--- src/rtl/shift_port.sv ---
// Full-duplex '595/'165 shift port: one start/busy/done transfer of WIDTH bits, sclk = clk/(2*DIV).
// Latency (2*WIDTH+1)*DIV clk from accepting edge to done; start is ignored while busy (no queueing).
module shift_port #(
    parameter int WIDTH     = 8,
    parameter int DIV       = 2,
    parameter bit MSB_FIRST = 1'b0
) (
    input  logic             i_clk,
    input  logic             i_reset,
    input  logic             i_start,
    input  logic [WIDTH-1:0] i_tx_data,
    output logic             o_busy,
    output logic             o_done,
    output logic [WIDTH-1:0] o_rx_data,
    output logic             o_sclk,
    output logic             o_sdo,
    input  logic             i_sdi,
    output logic             o_latch
);
    localparam int BW = $clog2(WIDTH);
    localparam int PW = (DIV > 1) ? $clog2(DIV) : 1;
    localparam logic [BW-1:0] BIT_LAST = BW'(WIDTH - 1);
    localparam logic [PW-1:0] PH_LAST  = PW'(DIV - 1);

    typedef enum logic [1:0] {IDLE, LOW, HIGH, LATCH} state_t;

    state_t           r_state;
    logic [WIDTH-1:0] r_tx;
    logic [WIDTH-1:0] r_rx;
    logic [BW-1:0]    r_bit;
    logic [PW-1:0]    r_phase;

    logic             w_ph_last;
    logic             w_first_bit;
    logic             w_next_bit;
    logic [WIDTH-1:0] w_tx_shift;
    logic [WIDTH-1:0] w_rx_shift;

    assign w_ph_last = (r_phase == PH_LAST);

    // The tx shadow is consumed from the sending end, so the next bit is always adjacent to it.
    assign w_first_bit = MSB_FIRST ? i_tx_data[WIDTH-1] : i_tx_data[0];
    assign w_next_bit  = MSB_FIRST ? r_tx[WIDTH-2]      : r_tx[1];
    assign w_tx_shift  = MSB_FIRST ? (r_tx << 1)        : (r_tx >> 1);
    assign w_rx_shift  = MSB_FIRST ? {r_rx[WIDTH-2:0], i_sdi} : {i_sdi, r_rx[WIDTH-1:1]};

    always_ff @(posedge i_clk or posedge i_reset) begin
        if (i_reset) begin
            r_state   <= IDLE;
            r_tx      <= '0;
            r_rx      <= '0;
            r_bit     <= '0;
            r_phase   <= '0;
            o_busy    <= 1'b0;
            o_done    <= 1'b0;
            o_rx_data <= '0;
            o_sclk    <= 1'b0;
            o_sdo     <= 1'b0;
            o_latch   <= 1'b0;
        end else begin
            o_done <= 1'b0;
            case (r_state)
                IDLE: begin
                    if (i_start) begin
                        r_tx    <= i_tx_data;
                        r_bit   <= '0;
                        r_phase <= '0;
                        o_busy  <= 1'b1;
                        o_sdo   <= w_first_bit;
                        r_state <= LOW;
                    end
                end
                LOW: begin
                    if (w_ph_last) begin
                        o_sclk  <= 1'b1;
                        r_rx    <= w_rx_shift;
                        r_phase <= '0;
                        r_state <= HIGH;
                    end else begin
                        r_phase <= r_phase + PW'(1);
                    end
                end
                HIGH: begin
                    if (w_ph_last) begin
                        o_sclk  <= 1'b0;
                        r_phase <= '0;
                        if (r_bit == BIT_LAST) begin
                            o_sdo   <= 1'b0;
                            o_latch <= 1'b1;
                            r_state <= LATCH;
                        end else begin
                            r_bit   <= r_bit + BW'(1);
                            r_tx    <= w_tx_shift;
                            o_sdo   <= w_next_bit;
                            r_state <= LOW;
                        end
                    end else begin
                        r_phase <= r_phase + PW'(1);
                    end
                end
                LATCH: begin
                    if (w_ph_last) begin
                        o_latch   <= 1'b0;
                        o_rx_data <= r_rx;
                        o_done    <= 1'b1;
                        o_busy    <= 1'b0;
                        r_phase   <= '0;
                        r_state   <= IDLE;
                    end else begin
                        r_phase <= r_phase + PW'(1);
                    end
                end
                default: r_state <= IDLE;
            endcase
        end
    end

endmodule
--- config.mk ---
export PLATFORM = ihp-sg13g2
export DESIGN_NAME = shift_port
export DESIGN_NICKNAME = d
export VERILOG_FILES = /design/src/rtl/shift_port.sv
export SDC_FILE = /design/constraint.sdc
export NUM_CORES = 1
export LEC_CHECK = 0
export BUFFER_PORTS_ARGS = -buffer_cell sg13g2_buf_2
export CORE_MARGIN = 25
export CORE_UTILIZATION = 35
export DETAILED_ROUTE_END_ITERATION = 8
export GPL_ROUTABILITY_DRIVEN = 0
export GPL_TIMING_DRIVEN = 0
export PLACE_DENSITY = 0.59
export SLEW_MARGIN = 20
export SYNTH_ARGS = -nofsm -noshare
export SYNTH_HDL_FRONTEND = slang
export SYNTH_SLANG_ARGS = --single-unit
--- constraint.sdc ---
create_clock -name i_clk -period 3.11 [get_ports i_clk]
set_input_delay 0.622 -clock i_clk [delete_from_list [all_inputs] [get_ports i_clk]]
set_output_delay 0.622 -clock i_clk [all_outputs]
set_load 0.05 [all_outputs]
==> summary.txt, run 1 <==
Final Core Density = 0.4352
multi-input logic area = 831.0 um2
worst-path fanout max = 8
Synth Net Count = 134
IO buf count = 24
Final Hold Vio Count = 0
WP data arrival = 1.39 ns
Layout fillers = 435
first-pass GRT wire length = 7.336 mm
Post-CTS Setup Inserts = 0
CTS Buf Count = 9
worst-path cell chain = buf_8, buf_1, nor2b_2, buf_2, buf_1, nand3_1, o21ai_1, a22oi_1
post-route antenna net violation count = 0
setup violators final = 0
TAP cells = 0
FF/Latch Area = 1666 um2
Critical Path End Type = flop
Mean Syn Cell Area = 21.88 um2
WL/cell = 26.27 um
GRT overflow = 0
CTS tree = built
core footprint = 7225 um2
residual DRC count = 0
Yosys cell types = 22
Placed Instance Area = 2981 um2
synthesized area = 2669 um2
clock share of power = 0.134
crit path kind = reg2reg
Initial Util = 0.3694
P_int = 1.183 mW
chip width = 137.3 um
largest net degree at the start of global routing = 9
synth warn = 1
number of detailed-route iterations in the first pass = 4
RSZ-0062 raised after global routing = no
most frequent CP cell = buf_1
Root Buffer Master = buf_4
initial antenna violation count = 0
Psw = 448.2 uW
number of antenna diodes = 0
fmax = 772.0 MHz
fin nets = 182
vias in the first global route = 1156
Worst setup SP type = flop
max-fanout violation count = 0
WP data required = 3.21 ns
switching share of power = 0.2747
DR iter-0 viols = 54
Worst Hold Class = reg2reg
clock buffer depth = 2
die height = 137.3 um
GRT Util Overall = 0.03531
Sequential Power Share = 0.564
Max Clock Skew = 0.005835 ns
area delta synth->final = 17.81%
post-DP HPWL = 3.485 mm
cts hold-fix bufs = 0
via count = 1017
max-slew violations = 0
clock-pin slew on the worst setup and hold paths = 0.04 ns
clk sink count = 34
# IOs = 25
Row Count = 22
slowest stage cell, crit path = nor2b_2
Pwr Density = 518.9 nW/um2
Clock Latency Late Sink = 0.23 ns
max_slew headroom = 0.8567
Finished Cell Area = 3144 um2
share of cells above drive strength 1 = 0.2356
Worst-Margin Slew = 0.3592 ns
Design Power = 1.632 mW
vias per inst = 5.845
combinational share of power = 0.302
sequential-to-total area share from yosys stat = 0.6241
Die ar. = 18860 um2
status = complete, no violations
number of max-cap violations = 0
maximum vdd drop = 2.055 mV
post_cts resized = 0
P_leak = 270.7 nW
Setup Slack @ Placement = 1.641 ns
Syn Inst Count = 122
setup_tns = 0 ns
#FFs+latches synth = 34
total wire length = 4.571 mm
Final period util = 0.4165
CP max stage delay = 0.20 ns
minimum clock period = 1.295 ns
post-layout worst setup margin = 1.815 ns
CTS H-tree depth = 3
layer usage:
layer | GRT usage | wire length (um) | share of wire | vias up
Metal5 | 0 | 0 | 0 | -
Metal2 | 0.08192 | 2242 | 0.49 | 450
Metal1 | - | - | - | 558
Metal3 | 0.06139 | 2288 | 0.50 | 9
Metal4 | 0 | 40 | 0.0088 | 0
cell usage after synthesis, drive strengths merged:
| library cell | n | area (um2) |
|---|---|---|
| nand3b | 2 | 25.40 |
| nand2 | 2 | 14.52 |
| nor3 | 1 | 16.33 |
| nand4 | 1 | 10.89 |
| buf | 6 | 101.6 |
| and3 | 1 | 12.70 |
| nor2 | 4 | 29.03 |
| a21o | 3 | 38.10 |
| a22oi | 9 | 97.64 |
| a21oi | 6 | 59.88 |
| nor2b | 1 | 12.70 |
| dfrbpq | 34 | 1666 |
| nand2b | 2 | 23.59 |
| inv | 13 | 70.76 |
| nand3 | 7 | 63.50 |
| o21ai | 13 | 117.9 |
| mux2 | 17 | 308.4 |
cell type report:
type / instances / share of cell area
multi-input combinational: 69 / 0.2643
inverter: 13 / 0.02250
buffer: 6 / 0.03231
clock buffer: 9 / 0.04155
clock inverter: 6 / 0.01039
sequential: 34 / 0.5297
timing repair buffer: 37 / 0.09925
power by group through the flow:
stage / combinational, mW / clock (mW) / sequential, mW
after global placement: 0.481 / 0 / 0.926
after CTS: 0.499 / 0.226 / 0.926
after floorplan: 0.270 / 0 / 1.02
after global routing: 0.534 / 0.250 / 0.942
final: 0.492 / 0.219 / 0.921
after detailed placement: 0.498 / 0 / 0.932
sequential cells by signal (all words and copies together) (netlist names):
register,flops
r_bit,3
o_sclk,1
r_state,2
o_sdo,1
o_rx_data,8
o_latch,1
o_busy,1
r_rx,8
o_done,1
r_tx,7
r_phase,1
logic make-up (layout without fill, tap and decap cells):
family	Yosys count	count (layout)	synth area share
compound gates	31	31	0.1175
flops	34	34	0.6241
simple gates	21	21	0.07819
buf+inv	19	71	0.06459
mux	17	17	0.1156
placed cells by master, fill, tap and decap left out:
cell type / n
buf_4: 9
nor2_1: 4
nor3_2: 1
and3_1: 1
inv_1: 19
buf_1: 15
nand4_1: 1
nand2b_2: 1
a21oi_2: 1
nand3_1: 7
buf_16: 1
nand3b_1: 2
a22oi_1: 9
o21ai_1: 13
buf_8: 1
a21oi_1: 5
a21o_1: 3
mux2_1: 17
buf_2: 26
nand2_1: 2
dfrbpq_1: 34
nor2b_2: 1
nand2b_1: 1
worst max-delay path: cells and delay by family (launching register included):
| kind | cells | cell delay [ns] |
|---|---|---|
| DFF | 1 | 0.19 |
| AOI/OAI and AO/OA | 2 | 0.13 |
| buffers and inverters | 4 | 0.53 |
| and+or+nand+nor | 2 | 0.33 |
path summary, 6_finish.rpt:
check                                       startpoint             endpoint  slack, ns  cells after the start
worst max-delay path            r_state[1]$_DFFE_PP0P_  r_tx[2]$_DFFE_PP0P_       1.81                      8
worst min-delay path                 o_sdo$_DFFE_PP0P_    o_sdo$_DFFE_PP0P_       0.31                      2
worst max register to register  r_state[1]$_DFFE_PP0P_  r_tx[2]$_DFFE_PP0P_       1.81                      8
worst min register to register       o_sdo$_DFFE_PP0P_    o_sdo$_DFFE_PP0P_       0.31                      2
max in group asynchronous                      i_reset     o_done$_DFF_PP0_       2.01                      4
min in group asynchronous                      i_reset  r_rx[2]$_DFFE_PP0P_       0.79                      3
through the flow:
stage	hold slack, ns	cells
finish	0.3061	174
global route	0.3221	174
CTS	0.3092	174
detailed placement	0.2964	159
global placement	0.2904	146
floorplan	0.2748	122
(Power assumes the default switching activity.)
==> run 2: changes to the inputs <==
Settings changed: PLACE_DENSITY 0.59 to 0.61.
Clock period 3.11 ns to 1.05 ns, I/O delays scaled along.
==> run 2 against run 1 <==
Hold slack worse by 0.13 ns. Cell area up 4.9%. Sequential power rose to 3.0 times the previous value. Wire length up 3.8%. Clock power rose to 2.9 times the previous value. Via count up 4.5%. Cell count up 5.2%.
==> summary.txt, run 2 (synthesis gave the netlist of run 1 again) <==
WL Metal2 = 2.433 mm (was 2.242 mm)
CTS Buf Count = 9 (unchanged)
WP data arrival = 1.07 ns (was 1.39 ns)
area delta synth->final = 23.59% (was 17.81%)
CTS tree = built (unchanged)
CP max stage delay = 0.19 ns (was 0.20 ns)
Worst-Margin Slew = 0.2477 ns (was 0.3592 ns)
routed wl Metal3 = 2.307 mm (was 2.288 mm)
Pwr Density = 1524 nW/um2 (was 518.9 nW/um2)
placed insts = 159 (unchanged)
number of max-cap violations = 0 (unchanged)
Design Power = 5.028 mW (was 1.632 mW)
clk sink count = 34 (unchanged)
Reg2Reg Depth = 7 (was 8)
WP data required = 1.14 ns (was 3.21 ns)
Psw = 1.371 mW (was 448.2 uW)
fmax = 1022 MHz (was 772.0 MHz)
clock share of power = 0.126 (was 0.134)
worst-path fanout max = 8 (unchanged)
fin nets = 191 (was 182)
worst hold slack = 0.1790 ns (was 0.3061 ns)
Sequential Power Share = 0.546 (was 0.564)
GRT overflow = 0 (unchanged)
worst r2r src = r_state[1]$_DFFE_PP0P_ (unchanged)
WL/cell = 25.92 um (was 26.27 um)
commonest cells after routing, fill and taps aside = dfrbpq_1, buf_2, inv_1, mux2_1, buf_1 (unchanged)
clock buffer depth = 2 (unchanged)
combinational share of power = 0.329 (was 0.302)
GRT Util Overall = 0.03640 (was 0.03531)
Clock Latency Late Sink = 0.22 ns (was 0.23 ns)
max-fanout violation count = 0 (unchanged)
max_slew headroom = 0.9012 (was 0.8567)
RSZ-0062 raised after global routing = no (unchanged)
die height = 137.3 um (unchanged)
Largest regs = o_rx_data: 8 flops, r_rx: 8 flops, r_tx: 7 flops (unchanged)
setup violators final = 0 (unchanged)
Layout fillers = 416 (was 435)
# IOs = 25 (unchanged)
Hold Crit Depth = 2 (unchanged)
slowest stage cell, crit path = dfrbpq_1 (was nor2b_2)
largest net degree at the start of global routing = 9 (unchanged)
post-route antenna net violation count = 0 (unchanged)
worst-path cell chain = buf_8, buf_8, nor2b_2, buf_2, buf_1, nand4_1, a22oi_1 (was buf_8, buf_1, nor2b_2, buf_2, buf_1, nand3_1, o21ai_1, a22oi_1)
switching share of power = 0.2727 (was 0.2747)
Worst setup SP type = flop (unchanged)
number of antenna diodes = 0 (unchanged)
core footprint = 7225 um2 (unchanged)
Critical Path End Type = flop (unchanged)
minimum clock period = 0.9785 ns (was 1.295 ns)
RR Endpoint = r_bit[2]$_DFFE_PP0P_ (was r_tx[2]$_DFFE_PP0P_)
crit path kind = reg2reg (unchanged)
Initial Util = 0.3694 (unchanged)
cts hold-fix bufs = 0 (unchanged)
share of cells above drive strength 1 = 0.2896 (was 0.2356)
residual DRC count = 0 (unchanged)
most frequent CP cell = buf_8 (was buf_1)
maximum vdd drop = 6.973 mV (was 2.055 mV)
P_int = 3.657 mW (was 1.183 mW)
Root Buffer Master = buf_4 (unchanged)
post-DP HPWL = 3.520 mm (was 3.485 mm)
Worst Hold Class = in2reg (was reg2reg)
initial antenna violation count = 0 (unchanged)
Final Core Density = 0.4566 (was 0.4352)
vias per inst = 5.809 (was 5.845)
Die ar. = 18860 um2 (unchanged)
flop2flop setup slack = 0.07 ns (was 1.81 ns)
CTS H-tree depth = 3 (unchanged)
IO buf count = 24 (unchanged)
Final period util = 0.9319 (was 0.4165)
Row Count = 22 (unchanged)
P_leak = 268.5 nW (was 270.7 nW)
status = complete, no violations (unchanged)
Hold Startpoint = i_sdi (was o_sdo$_DFFE_PP0P_)
DR iter-0 viols = 68 (was 54)
max-slew violations = 0 (unchanged)
via count = 1063 (was 1017)
Metal4 wire length = 3 um (was 40 um)
Max Clock Skew = 0.003457 ns (was 0.005835 ns)
number of detailed-route iterations in the first pass = 4 (unchanged)
vias in the first global route = 1162 (was 1156)
Final Hold Vio Count = 0 (unchanged)
first-pass GRT wire length = 7.538 mm (was 7.336 mm)
Endpoint, Worst Hold = r_rx[7]$_DFFE_PP0P_ (was o_sdo$_DFFE_PP0P_)
fin cells = 183 (was 174)
TAP cells = 0 (unchanged)
total wire length = 4.744 mm (was 4.571 mm)
clock-pin slew on the worst setup and hold paths = 0.04 ns (about the same)
most common cell after layout, fill and taps aside = dfrbpq_1 (unchanged)
chip width = 137.3 um (unchanged)
[run 2: cell types whose count changed in the layout (fill, tap and decap cells not counted), sizes merged]
cell	previous run	this run
buf	52	61
[run 2: layout make-up]
class	instances	area (um2)	share of cell area
inverters	13	70.76	0.02145
flip-flops and latches	34	1667	0.5055
plain buffers	6	103.4	0.03135
clock buffers	9	130.6	0.03960
multi-input cells	69	834.6	0.2530
clock inverters	6	32.66	0.009901
repair buffers	46	459.0	0.1392
[run 2: worst max-delay path by stage]
stage,endpoint,startpoint,depth (start not counted)
final,r_bit[2]$_DFFE_PP0P_,r_state[1]$_DFFE_PP0P_,7
after global routing,r_tx[2]$_DFFE_PP0P_,r_bit[0]$_DFFE_PP0P_,6
after CTS,r_tx[1]$_DFFE_PP0P_,r_state[1]$_DFFE_PP0P_,8
after detailed placement,r_tx[2]$_DFFE_PP0P_,r_state[1]$_DFFE_PP0P_,8
after global placement,r_tx[7]$_DFFE_PP0P_,i_reset,2
after floorplan,o_busy$_DFFE_PP0P_,i_reset,1
[run 2: what timing repair did]
action / CTS / global route
setup endpoints to repair: 25 / 22
setup buffers: 4 / 5
gates resized for setup: 12 / 8
pin swaps: 4 / 4
[run 2: power groups by stage]
stage	registers [mW]	clock network (mW)	logic (mW)
CTS	2.75	0.657	1.58
global placement	2.74	0	1.42
finish	2.74	0.632	1.65
detailed placement	2.76	0	1.49
global route	2.80	0.722	1.78
floorplan	3.02	0	0.799
[run 2: per-layer routing]
metal   global-route usage  vias up  part of all wire
Metal1                   -      576                 -
Metal2             0.08263      484              0.51
Metal3             0.06469        3              0.49
Metal4                   0        0           0.00063
Metal5                   0        -                 0
[run 2: critical path, delay by kind of cell (launching register included)]
family / cells / cell delay [ns]
AOI/OAI and AO/OA: 1 / 0.11
buffers and inverters: 4 / 0.32
DFF: 1 / 0.19
and+or+nand+nor: 2 / 0.22
[run 2: through the flow]
step / instance area [um2] / worst slack, ns / setup TNS (ns)
CTS: 3222 / 0.01507 / 0
floorplan: 2669 / 0.04251 / 0
global placement: 2887 / -0.2278 / -7.836
global route: 3299 / 0.0002341 / 0
finish: 3299 / 0.07150 / 0
detailed placement: 2981 / -0.2381 / -3.536
==> run 3: changes to the inputs <==
Settings changed: CORE_ASPECT_RATIO from default to 0.6, PLACE_DENSITY 0.61 to default.
==> run 3 against run 2 <==
Flip-flop and latch count did not move. Critical path depth shrank 1. Die area grew 1.5%. Non-clock buffer count shrank 1. First-iteration DRC count rose by 29%. Global-route usage increased by 0.30 points. Fmax decreased by 0.89%. Sequential power hardly changed. Combinational power is essentially flat. Critical path type unchanged.
==> summary.txt, run 3 (synthesis gave the netlist of run 1 again) <==
multi-input logic area = 834.6 um2 (unchanged)
commonest cells after routing, fill and taps aside = dfrbpq_1, buf_2, inv_1, mux2_1, buf_1 (unchanged)
Metal4 wire length = 54 um (was 3 um)
via count = 1061 (was 1063)
GRT overflow = 0 (unchanged)
DR iter-0 viols = 88 (was 68)
# IOs = 25 (unchanged)
Worst Hold Class = in2reg (unchanged)
max-fanout violation count = 0 (unchanged)
largest net degree at the start of global routing = 9 (unchanged)
Largest regs = o_rx_data: 8 flops, r_rx: 8 flops, r_tx: 7 flops (unchanged)
maximum vdd drop = 10.60 mV (was 6.973 mV)
minimum clock period = 0.9873 ns (was 0.9785 ns)
residual DRC count = 0 (unchanged)
post-route antenna net violation count = 0 (unchanged)
max-slew violations = 0 (unchanged)
Clock Latency Late Sink = 0.23 ns (was 0.22 ns)
clock share of power = 0.127 (was 0.126)
total wire length = 5.059 mm (was 4.744 mm)
share of cells above drive strength 1 = 0.2912 (was 0.2896)
RSZ-0062 raised after global routing = no (unchanged)
initial antenna violation count = 0 (unchanged)
Design Power = 5.079 mW (was 5.028 mW)
area delta synth->final = 23.66% (was 23.59%)
number of antenna diodes = 0 (unchanged)
FF/Latch Area = 1669 um2 (was 1667 um2)
vias in the first global route = 1125 (was 1162)
Sequential Power Share = 0.541 (was 0.546)
Die ar. = 19140 um2 (was 18860 um2)
TAP cells = 0 (unchanged)
WP data arrival = 1.10 ns (was 1.07 ns)
Worst setup SP type = flop (unchanged)
post-DP HPWL = 3.727 mm (was 3.520 mm)
Psw = 1.414 mW (was 1.371 mW)
die height = 117.6 um (was 137.3 um)
WP data required = 1.16 ns (was 1.14 ns)
P_int = 3.665 mW (was 3.657 mW)
number of detailed-route iterations in the first pass = 4 (unchanged)
Final Hold Vio Count = 0 (unchanged)
Max Clock Skew = 0.006460 ns (was 0.003457 ns)
Final Core Density = 0.4592 (was 0.4566)
status = complete, no violations (unchanged)
fin nets = 190 (was 191)
Pwr Density = 1539 nW/um2 (was 1524 nW/um2)
first-pass GRT wire length = 7.977 mm (was 7.538 mm)
most common cell after layout, fill and taps aside = dfrbpq_1 (unchanged)
clock-pin slew on the worst setup and hold paths = 0.04 ns (about the same)
CTS Buf Count = 9 (unchanged)
CTS tree = built (unchanged)
fin cells = 182 (was 183)
Root Buffer Master = buf_4 (unchanged)
CTS H-tree depth = 3 (unchanged)
crit path kind = reg2reg (unchanged)
clk sink count = 34 (unchanged)
Worst-Margin Slew = 0.2333 ns (was 0.2477 ns)
setup violators final = 0 (unchanged)
Layout fillers = 425 (was 416)
routed wl Metal3 = 2.190 mm (was 2.307 mm)
Initial Util = 0.3714 (was 0.3694)
vias per inst = 5.830 (was 5.809)
P_leak = 262.9 nW (was 268.5 nW)
WL/cell = 27.80 um (was 25.92 um)
placed insts = 158 (was 159)
Final period util = 0.9403 (was 0.9319)
GRT Util Overall = 0.03935 (was 0.03640)
Finished Cell Area = 3300 um2 (was 3299 um2)
switching share of power = 0.2784 (was 0.2727)
WL Metal2 = 2.814 mm (was 2.433 mm)
Critical Path End Type = flop (unchanged)
cts hold-fix bufs = 0 (unchanged)
fmax = 1013 MHz (was 1022 MHz)
chip width = 162.7 um (was 137.3 um)
core footprint = 7187 um2 (was 7225 um2)
IO buf count = 24 (unchanged)
combinational share of power = 0.332 (was 0.329)
Row Count = 17 (was 22)
clock buffer depth = 2 (unchanged)
Placed Instance Area = 2974 um2 (was 2981 um2)
max_slew headroom = 0.9070 (was 0.9012)
worst-path fanout max = 8 (unchanged)
number of max-cap violations = 0 (unchanged)
-- run 3: path summary, 6_finish.rpt --
| check | end | depth (start not counted) | startpoint | slack, ns |
|---|---|---|---|---|
| min in group asynchronous | r_tx[5]$_DFFE_PP0P_ | 2 | i_reset | 0.23 |
| max in group asynchronous | o_rx_data[5]$_DFFE_PP0P_ | 5 | i_reset | 0.13 |
| worst max register to register | r_tx[7]$_DFFE_PP0P_ | 6 | r_state[0]$_DFFE_PP0P_ | 0.06 |
| worst min-delay path | r_bit[2]$_DFFE_PP0P_ | 2 | i_start | 0.17 |
| worst min register to register | r_tx[1]$_DFFE_PP0P_ | 2 | r_tx[1]$_DFFE_PP0P_ | 0.30 |
| worst max-delay path | r_tx[7]$_DFFE_PP0P_ | 6 | r_state[0]$_DFFE_PP0P_ | 0.06 |
-- run 3: repair_timing --
item	4_1_cts	5_1_grt
endpoints found under the setup margin	26	23
resized for setup	14	9
gates cloned	0	0
setup buffers	7	3
pin swaps	4	6
-- run 3: area by class of cell --
cell class / instances / share of cell area
Inverter: 13 / 0.02144
Multi-Input combinational cell: 69 / 0.2529
Sequential cell: 34 / 0.5058
Clock buffer: 9 / 0.03958
Clock inverter: 6 / 0.009896
Buffer: 5 / 0.02859
Timing Repair Buffer: 46 / 0.1418
-- run 3: metal layers --
| layer | GRT usage | vias to the layer above | part of all wire |
|---|---|---|---|
| Metal5 | 0 | - | 0 |
| Metal1 | - | 572 | - |
| Metal3 | 0.05994 | 11 | 0.43 |
| Metal4 | 0 | 0 | 0.011 |
| Metal2 | 0.1021 | 478 | 0.56 |
-- run 3: through the flow --
stage	setup TNS, ns	worst slack [ns]	hold slack [ns]
after floorplan	0	0.04251	0.2748
after global placement	-7.566	-0.2227	0.2881
after detailed placement	-5.891	-0.2491	0.2935
after CTS	0	0.003221	0.1546
after global routing	0	0.001523	0.1503
final	0	0.06270	0.1666
-- run 3: power groups by stage --
stage | registers (mW) | clock network (mW) | logic, mW
floorplan | 3.02 | 0 | 0.799
global placement | 2.73 | 0 | 1.42
detailed placement | 2.75 | 0 | 1.51
CTS | 2.75 | 0.667 | 1.61
global route | 2.80 | 0.725 | 1.82
finish | 2.75 | 0.646 | 1.68
-- run 3: critical path, cell delays in order, from the launching register on --
cell      delay, ns
dfrbpq_2       0.20
buf_16         0.08
buf_4          0.09
nand2b_2       0.14
o21ai_1        0.12
buf_2          0.14
a21o_1         0.11
